File: src/rtl/sdram_arb_pkg.sv
//------------------------------------------------------------------------------
// Module  : sdram_arb_pkg
// Brief   : Shared types and width helpers for the SDRAM cache arbiter.
// Revision: 1.0 - initial release
//------------------------------------------------------------------------------
`default_nettype none

package sdram_arb_pkg;

  // Transaction sequencer states
  typedef enum logic [1:0] {
    IDLE = 2'd0,
    RD   = 2'd1,
    WR   = 2'd2,
    FIN  = 2'd3
  } state_e;

  // Which cache currently owns the SDRAM port
  typedef enum logic {
    OWN_IC = 1'b0,
    OWN_DC = 1'b1
  } owner_e;

  // Bits needed to index a word inside a line
  function automatic int line_idx_w(input int line_words);
    return $clog2(line_words);
  endfunction

  // Bits needed to hold an outstanding count of 0..max_outstanding inclusive
  function automatic int outs_w(input int max_outstanding);
    return $clog2(max_outstanding) + 1;
  endfunction

endpackage

`default_nettype wire

File: src/rtl/sdram_cache_arbiter_arb_rr2.sv
//------------------------------------------------------------------------------
// Module  : arb_rr2
// Brief   : Two-requester grant selection (I-cache / D-cache).
//           SDRAM_ARB_RR_EN defined  : round-robin, the port not granted last
//                                      wins a tie; pointer starts at I-cache.
//           SDRAM_ARB_RR_EN undefined: fixed priority, D-cache wins ties.
// Revision: 1.0 - initial release
//------------------------------------------------------------------------------
`default_nettype none

module arb_rr2
  import sdram_arb_pkg::*;
(
  input  logic   clk_i,
  input  logic   rst_n_i,
  input  logic   req_ic_i,
  input  logic   req_dc_i,
  input  logic   take_i,       // grant is consumed this cycle when valid
  output logic   gnt_valid_o,
  output owner_e gnt_owner_o
);

`ifdef SDRAM_ARB_RR_EN
  owner_e prio_q;
  owner_e prio_d;

  // Priority pointer register: remembers which port should win the next tie
  always_ff @(posedge clk_i or negedge rst_n_i) begin
    if (!rst_n_i) begin
      prio_q <= OWN_IC;
    end else begin
      prio_q <= prio_d;
    end
  end

  // Hand priority to the other port whenever a grant is taken
  always_comb begin
    prio_d = prio_q;
    if (take_i && gnt_valid_o) begin
      prio_d = (gnt_owner_o == OWN_IC) ? OWN_DC : OWN_IC;
    end
  end

  // Round-robin selection: pointer only matters when both request
  always_comb begin
    gnt_valid_o = req_ic_i | req_dc_i;
    if (req_ic_i && req_dc_i) begin
      gnt_owner_o = prio_q;
    end else if (req_dc_i) begin
      gnt_owner_o = OWN_DC;
    end else begin
      gnt_owner_o = OWN_IC;
    end
  end
`else
  // Fixed priority keeps no history, so the clock, reset and take strobe are idle
  logic unused_ok;
  assign unused_ok = &{1'b0, clk_i, rst_n_i, take_i};

  // Fixed-priority selection: D-cache wins any tie
  always_comb begin
    gnt_valid_o = req_ic_i | req_dc_i;
    gnt_owner_o = req_dc_i ? OWN_DC : OWN_IC;
  end
`endif

endmodule

`default_nettype wire

File: src/rtl/sdram_cache_arbiter.sv
//------------------------------------------------------------------------------
// Module  : sdram_cache_arbiter
// Brief   : Shares one SDRAM controller Avalon-MM slave between the I-cache
//           (line refill) and D-cache (line refill / write-back). Whole-line
//           transactions, pipelined reads up to MAX_OUTSTANDING deep.
//           Optional macro SDRAM_ARB_RR_EN selects round-robin arbitration
//           (default build: fixed priority, D-cache wins ties).
// Revision: 1.0 - initial release
//------------------------------------------------------------------------------
`default_nettype none

module sdram_cache_arbiter
  import sdram_arb_pkg::*;
#(
  parameter int ADDR_W          = 25,
  parameter int DATA_W          = 16,
  parameter int LINE_WORDS      = 8,
  parameter int MAX_OUTSTANDING = 4
) (
  input  logic              clk_clk,
  input  logic              reset_reset_n,
  // I-cache port
  input  logic              ic_req,
  input  logic [ADDR_W-1:0] ic_addr,
  output logic [DATA_W-1:0] ic_rdata,
  output logic              ic_rvalid,
  output logic              ic_done,
  // D-cache port
  input  logic              dc_req,
  input  logic              dc_we,
  input  logic [ADDR_W-1:0] dc_addr,
  input  logic [DATA_W-1:0] dc_wdata,
  output logic              dc_wnext,
  output logic [DATA_W-1:0] dc_rdata,
  output logic              dc_rvalid,
  output logic              dc_done,
  // Avalon-MM master toward SDRAM controller
  output logic [ADDR_W-1:0] avm_address,
  output logic              avm_read,
  output logic              avm_write,
  output logic [DATA_W-1:0] avm_writedata,
  input  logic              avm_waitrequest,
  input  logic [DATA_W-1:0] avm_readdata,
  input  logic              avm_readdatavalid
);

  localparam int LINE_IDX_W = line_idx_w(LINE_WORDS);
  localparam int CNT_W      = LINE_IDX_W + 1;
  localparam int OUTS_W     = outs_w(MAX_OUTSTANDING);

  localparam logic [CNT_W-1:0]  CNT_ONE   = CNT_W'(1);
  localparam logic [CNT_W-1:0]  LINE_CNT  = CNT_W'(LINE_WORDS);
  localparam logic [CNT_W-1:0]  LAST_WORD = CNT_W'(LINE_WORDS - 1);
  localparam logic [OUTS_W-1:0] OUTS_ONE  = OUTS_W'(1);
  localparam logic [OUTS_W-1:0] OUTS_MAX  = OUTS_W'(MAX_OUTSTANDING);
  localparam logic [ADDR_W-1:0] BASE_MASK = ~(ADDR_W'(LINE_WORDS - 1));

  state_e            state_q, state_d;
  owner_e            owner_q, owner_d;
  logic [ADDR_W-1:0] base_q, base_d;
  logic [CNT_W-1:0]  issue_cnt_q, issue_cnt_d;
  logic [CNT_W-1:0]  ret_cnt_q, ret_cnt_d;
  logic [OUTS_W-1:0] outs_q, outs_d;

  logic   gnt_valid;
  owner_e gnt_owner;
  logic   rd_accept;
  logic   wr_accept;
  logic   rd_ret;

  arb_rr2 u_arb (
    .clk_i       (clk_clk),
    .rst_n_i     (reset_reset_n),
    .req_ic_i    (ic_req),
    .req_dc_i    (dc_req),
    .take_i      (state_q == IDLE),
    .gnt_valid_o (gnt_valid),
    .gnt_owner_o (gnt_owner)
  );

  // A command counts only when the slave is not stalling it
  assign rd_accept = avm_read  & ~avm_waitrequest;
  assign wr_accept = avm_write & ~avm_waitrequest;

  // Address walks the line from its aligned base; wraps naturally at 2^ADDR_W
  assign avm_address   = base_q + ADDR_W'(issue_cnt_q);
  assign avm_writedata = dc_wdata;
  assign dc_wnext      = wr_accept;

  // Read data is forwarded combinationally; rvalid alone qualifies it
  assign ic_rdata  = avm_readdata;
  assign dc_rdata  = avm_readdata;
  assign ic_rvalid = rd_ret & (owner_q == OWN_IC);
  assign dc_rvalid = rd_ret & (owner_q == OWN_DC);

  // State register
  always_ff @(posedge clk_clk or negedge reset_reset_n) begin
    if (!reset_reset_n) begin
      state_q <= IDLE;
    end else begin
      state_q <= state_d;
    end
  end

  // Next-state logic: grant in IDLE, leave RD/WR once the full line is done
  always_comb begin
    state_d = state_q;
    case (state_q)
      IDLE: begin
        if (gnt_valid) begin
          state_d = ((gnt_owner == OWN_DC) && dc_we) ? WR : RD;
        end
      end
      RD: begin
        if (rd_ret && (ret_cnt_q == LAST_WORD)) begin
          state_d = FIN;
        end
      end
      WR: begin
        if (wr_accept && (issue_cnt_q == LAST_WORD)) begin
          state_d = FIN;
        end
      end
      FIN:     state_d = IDLE;
      default: state_d = IDLE;
    endcase
  end

  // Output logic: command strobes, return qualifier and done pulses
  always_comb begin
    avm_read  = 1'b0;
    avm_write = 1'b0;
    rd_ret    = 1'b0;
    ic_done   = 1'b0;
    dc_done   = 1'b0;
    case (state_q)
      RD: begin
        avm_read = (issue_cnt_q < LINE_CNT) && (outs_q < OUTS_MAX);
        rd_ret   = avm_readdatavalid;
      end
      WR: begin
        avm_write = (issue_cnt_q < LINE_CNT);
      end
      FIN: begin
        ic_done = (owner_q == OWN_IC);
        dc_done = (owner_q == OWN_DC);
      end
      default: ;
    endcase
  end

  // Transaction context registers: owner, line base and the three counters
  always_ff @(posedge clk_clk or negedge reset_reset_n) begin
    if (!reset_reset_n) begin
      owner_q     <= OWN_IC;
      base_q      <= '0;
      issue_cnt_q <= '0;
      ret_cnt_q   <= '0;
      outs_q      <= '0;
    end else begin
      owner_q     <= owner_d;
      base_q      <= base_d;
      issue_cnt_q <= issue_cnt_d;
      ret_cnt_q   <= ret_cnt_d;
      outs_q      <= outs_d;
    end
  end

  // Context update: latch on grant, then count issues, returns and in-flight reads
  always_comb begin
    owner_d     = owner_q;
    base_d      = base_q;
    issue_cnt_d = issue_cnt_q;
    ret_cnt_d   = ret_cnt_q;
    outs_d      = outs_q;
    if (state_q == IDLE) begin
      if (gnt_valid) begin
        owner_d     = gnt_owner;
        base_d      = ((gnt_owner == OWN_DC) ? dc_addr : ic_addr) & BASE_MASK;
        issue_cnt_d = '0;
        ret_cnt_d   = '0;
        outs_d      = '0;
      end
    end else begin
      if (rd_accept || wr_accept) begin
        issue_cnt_d = issue_cnt_q + CNT_ONE;
      end
      if (rd_ret) begin
        ret_cnt_d = ret_cnt_q + CNT_ONE;
      end
      // Issue and return in the same cycle leave the in-flight count unchanged
      case ({rd_accept, rd_ret})
        2'b10:   outs_d = outs_q + OUTS_ONE;
        2'b01:   outs_d = outs_q - OUTS_ONE;
        default: outs_d = outs_q;
      endcase
    end
  end

endmodule

`default_nettype wire

File: config.mk
export PLATFORM = ihp-sg13g2
export DESIGN_NAME = sdram_cache_arbiter
export DESIGN_NICKNAME = d
export VERILOG_FILES = /design/src/rtl/sdram_arb_pkg.sv /design/src/rtl/sdram_cache_arbiter_arb_rr2.sv /design/src/rtl/sdram_cache_arbiter.sv
export SDC_FILE = /design/constraint.sdc
export NUM_CORES = 1
export LEC_CHECK = 0
export BUFFER_PORTS_ARGS = -buffer_cell sg13g2_buf_4
export CORE_AREA = 24 24 125 128
export CTS_BUF_LIST = sg13g2_buf_16
export DETAILED_ROUTE_END_ITERATION = 10
export DIE_AREA = 0 0 149 152
export MAX_ROUTING_LAYER = Metal4
export PLACE_DENSITY = 0.8
export SYNTH_ARGS = -nofsm -noshare
export SYNTH_HDL_FRONTEND = slang
export SYNTH_SLANG_ARGS = --single-unit
File: constraint.sdc
create_clock -name clk_clk -period 3 [get_ports clk_clk]
set_input_delay 0.3 -clock clk_clk [delete_from_list [all_inputs] [get_ports clk_clk]]
set_output_delay 0.3 -clock clk_clk [all_outputs]
set_load 0.03 [all_outputs]
## Yosys cells after proc, flatten, opt, wreduce, memory -nomap -nowiden

Cells that the tools add are included.

- Input bits: 89
- Logic and storage cells: 64
- Register bits after elaboration: 36
- Output and inout port bits: 80

- Bitwise operators: 7
- Mux-type cells: 20
- $add $sub $neg: 5
- Magnitude comparators: 2
- Eq/ne operators: 10
- Reduce and logical (&&, ||, !) cells: 14

Operator list:

| cell | count |
|---|---|
| adder 25 x 4 -> 25 bit | 1 |
| two-way mux 25 bit | 1 |
| two-way mux 4 bit | 5 |
| adder 4 x 1 -> 4 bit, second input constant | 2 |
| equality test 4 x 3 -> 1 bit, second input constant | 2 |
| two-way mux 2 bit | 4 |
| one-hot mux 2 bit (4 select lines) | 1 |
| AND reduction 2 bit | 4 |
| equality test 2 bit, second input constant | 3 |
| two-way mux 1 bit | 6 |
| two-way mux 3 bit | 2 |
| inequality test 2 bit, second input constant | 3 |
| one-hot mux 3 bit (2 select lines) | 1 |
| AND 1 bit | 4 |
| equality test 2 x 1 -> 1 bit, second input constant | 2 |
| logical AND 1 bit | 4 |
| less-than comparator 4 bit, second input constant | 1 |
| nonzero test 2 bit | 2 |
| adder 3 x 1 -> 3 bit, second input constant | 1 |
| less-than comparator 3 bit, second input constant | 1 |
| AND reduction 3 bit | 1 |
| nonzero test 3 bit | 1 |
| subtractor 3 x 1 -> 3 bit, second input constant | 1 |
| zero test 2 bit | 1 |
| 3 further kinds | 4 |

## Depth between registers and ports, before layout

- Depth after elaboration: 7
- Gate-level depth with buffers: 6
- Mapped depth without buffers: 4

## Modules after synthesis

A second synthesis with hierarchy kept.

- Cells, all modules: 326
- Area total of the unflattened synthesis: 4497.7 um^2

Modules (own cells, without submodules):

| module | cells an instance | area an instance (um^2) | instances | sequential area each (um^2) |
|---|---|---|---|---|
| sdram_cache_arbiter | 324 | 4481.4 | 1 | 1763.6 |
| arb_rr2 | 2 | 16.3 | 1 | 0.0 |

## Worst setup path before layout

No wires, ideal clock.

- Path kind: register to output
- Start point: register base_q[3]
- End point: output avm_address[20]
- Path slack: 1.509 ns
- Path buffers: 1
- Data arrival time: 1.191 ns
- Data required time: 2.700 ns
- Cell stages (with the launch flop): 6
- Cell sequence: dfrbpq_1 > nand4_1 > nor4_2 > buf_8 > nand4_1 > xnor2_1

- Word-level cells in the longest chain between the ends: 1

RTL lines:

| item | RTL line | text |
|---|---|---|
| start: declaration | sdram_cache_arbiter.sv:60 | `logic [ADDR_W-1:0] base_q, base_d;` |
| start signal: assignment | sdram_cache_arbiter.sv:162 | `base_q <= base_d;` |
| adder 25 x 4 -> 25 bit | sdram_cache_arbiter.sv:86 | `assign avm_address = base_q + ADDR_W'(issue_cnt_q);` |
| end: declaration | sdram_cache_arbiter.sv:38 | `output logic [ADDR_W-1:0] avm_address,` |

No other way between the ends.

## Worst setup path after layout

Ends and elaborated chain as after synthesis.

==> impl_metrics.json <==
{
  "hold_depth": 2,
  "grt_first_pass_wirelength_um": 14920,
  "grt_max_degree": 9,
  "cts_num_sinks": 36,
  "tightestPinTransition_ns": 0.3229,
  "htree_levels": 3,
  "tns_ns": 0,
  "die_w_um": 149,
  "io_buffers": 82,
  "period_share_pct": 63.66,
  "grt_pass1_vias": 2242,
  "gr-max-usage-layer": "Metal2",
  "cellLeakagePower_nw": 304.6,
  "crit_chain": "nand4_1 -> nor4_2 -> buf_1 -> nand4_1 -> xnor2_1 -> buf_4",
  "status": "completed",
  "regToRegSetupSlack_ns": 1.72,
  "ys_seq_elements": 36,
  "yosysWarnings": 1,
  "wl_metal2_um": 5273,
  "cts_resized": 0,
  "dr.pass1.iters": 4,
  "synth_top_area_cell": "dfrbpq_1",
  "final.setup.worst_slack_ns": 1.090,
  "synth.top_cell.area_share_pct": 39.32,
  "final_cell_mix": "82 x buf_4, 38 x nand2_1, 36 x dfrbpq_1, 26 x o21ai_1, 26 x buf_1",
  "place_ws_ns": 1.239,
  "post_dp_cell_area_um2": 5351,
  "clock_path_buffers": 2,
  "via_count": 2202,
  "dp.final_hpwl_um": 8087,
  "cp-start-kind": "flip-flop",
  "finalSetupViolCount": 0,
  "fillCellCount": 536,
  "wl_metal4_um": 251,
  "syn_inst": 329,
  "use_metal4_pct": 0.1976,
  "cp_max_fo": 8,
  "crit_type": "reg -> out",
  "cts-root-buf": "buf_16",
  "yosysUniqueCellTypes": 28,
  "rsz0062_at_grt": "false",
  "insertion_delay_ns": 0.16,
  "final_layout_size_suffix_gt1_share_pct": 24.35,
  "fanout_violations": 0,
  "maxSlewViolCount": 0,
  "min_path_type": "reg -> reg",
  "fmax_mhz": 523.7,
  "syn2layout_area_growth_pct": 28.88,
  "wl_um": 9678,
  "drt_iter0_markers": 180,
  "hold_violations": 0,
  "n_antenna_cell": 0,
  "drv_cap": 0,
  "vias_per_cell": 5.764,
  "die-area_um2": 22650,
  "cts_tree": "built",
  "grt_use_metal2_pct": 15.39,
  "die_y_um": 152,
  "syn-cell-area_um2": 4485,
  "clkTransAtPathRegs_ns": 0.02,
  "crit_slowest_cell": "nand4_1",
  "wl_metal3_um": 4154,
  "finish.instance_area_um2": 5781,
  "num_rows": 26,
  "power_density_nw_per_um2": 440.7,
  "pin_count": 169,
  "r2r_end": "base_q[24]$_DFFE_PN0P_",
  "gp_congestion": 0.6590,
  "avgSynthCellArea_um2": 13.63,
  "hold_ws_ns": 0.3086,
  "cts_setup_buffers": 0,
  "numCtsBuffers": 9,
  "ir_drop_mv": 5.214,
  "antenna_found_initial": 0,
  "ys_seq_area_share_pct": 39.32,
  "track_usage_pct": 8.115,
  "arrival_ns": 1.61,
  "fin_crit_ns": 1.910,
  "worst_clock_skew_ns": 0.002434,
  "start_util_pct": 45.27,
  "min_from": "base_q[17]$_DFFE_PN0P_",
  "core_um2": 9907,
  "endpoint_kind": "output pin",
  "cp_common_cell": "nand4_1",
  "critPathMaxStageDelay_ns": 0.32,
  "wire_per_inst_um": 25.34,
  "nets": 469,
  "grt.overflow.total": 0,
  "grt_util_metal3_pct": 8.625,
  "ant_nets": 0,
  "relSlewSlack_pct": 87.12,
  "taps": 0,
  "crit_required_ns": 2.70,
  "route.detailed.drc": 0,
  "synth.area.top_cells": "dfrbpq_1 39%, buf_1 11%, nand2_1 6.1%",
  "timing.rr.start": "state_q[0]$_DFFE_PN0P_",
  "min_to": "base_q[17]$_DFFE_PN0P_",
  "final_common_cell": "buf_4",
  "r2r_cells": 7,
  "cts_hold_buf": 0,
  "synth_nets": 418
}
==> per-layer routing <==
layer,part of all wire (%),up-vias
Metal1,-,1183
Metal2,54,964
Metal3,43,55
Metal4,2.6,0
Metal5,0,-
==> logic make-up after synthesis <==
| family | share of synthesized area (%) |
|---|---|
| DFF | 39.32 |
| muxes | 4.045 |
| buffers and inverters | 12.66 |
| and+or+nand+nor | 25.53 |
| xor gates and xnor gates | 7.444 |
| AOI/OAI and AO/OA | 11.00 |
==> layout make-up <==
type | instances | area [um^2] | share of cell area [%]
sequential | 36 | 1764 | 30.51
clock inverter | 4 | 21.77 | 0.3766
inverter | 10 | 54.43 | 0.9416
multi-input combinational | 215 | 2154 | 37.26
timing repair buffer | 108 | 1379 | 23.85
clock buffer | 9 | 408.2 | 7.062
==> power breakdown <==
part	total, mW	switching, mW	internal, mW
logic	0.858	0.464	0.394
clock network	0.602	0.163	0.439
registers	1.09	0.144	0.943
total	2.55	0.771	1.78
==> cell usage after synthesis, drive strengths merged <==
cell	n
xor2	5
and2	5
a22oi	3
dfrbpq	36
xnor2	18
nor2	17
nand2	38
o21ai	26
nor4	5
buf	68
mux2	10
a21o	2
and4	3
nand4	8
nand3b	1
nand2b	4
or4	2
a21oi	22
nor3	5
nand3	16
inv	10
or2	2
nor2b	21
and3	2
==> flip-flops by register name, indices dropped and copies added, names as in the netlist <==
register     count
ret_cnt_q        4
base_q          22
issue_cnt_q      4
owner_q          1
outs_q           3
state_q          2
==> how the worst max path moves through the flow <==
| stage | from | end | slack, ns | cells past startpoint |
|---|---|---|---|---|
| 2_1_floorplan | base_q[3]$_DFFE_PN0P_ | avm_address[20] | 1.51 | 5 |
| 3_3_place_gp | issue_cnt_q[3]$_DFFE_PN0P_ | avm_address[20] | 1.27 | 6 |
| 3_5_place_dp | base_q[3]$_DFFE_PN0P_ | avm_address[20] | 1.24 | 6 |
| 4_1_cts | base_q[3]$_DFFE_PN0P_ | avm_address[20] | 1.05 | 6 |
| 5_1_grt | base_q[3]$_DFFE_PN0P_ | avm_address[17] | 0.92 | 6 |
| 6_report | base_q[3]$_DFFE_PN0P_ | avm_address[20] | 1.09 | 6 |
==> through the flow <==
stage               utilization, %  std cells  power [mW]
finish                       58.35        382       2.548
global route                 58.35        382       2.682
CTS                          58.35        382       2.569
detailed placement           54.01        369       1.954
global placement             54.01        369       1.916
floorplan                        -        329       1.633
==> critical path: cells and delay by family, from the launching register on <==
kind	cells	cell delay (ns)
xor+xnor	1	0.11
buf+inv	2	0.36
simple gates	3	0.77
flops	1	0.22
(Power assumes the default switching activity.)
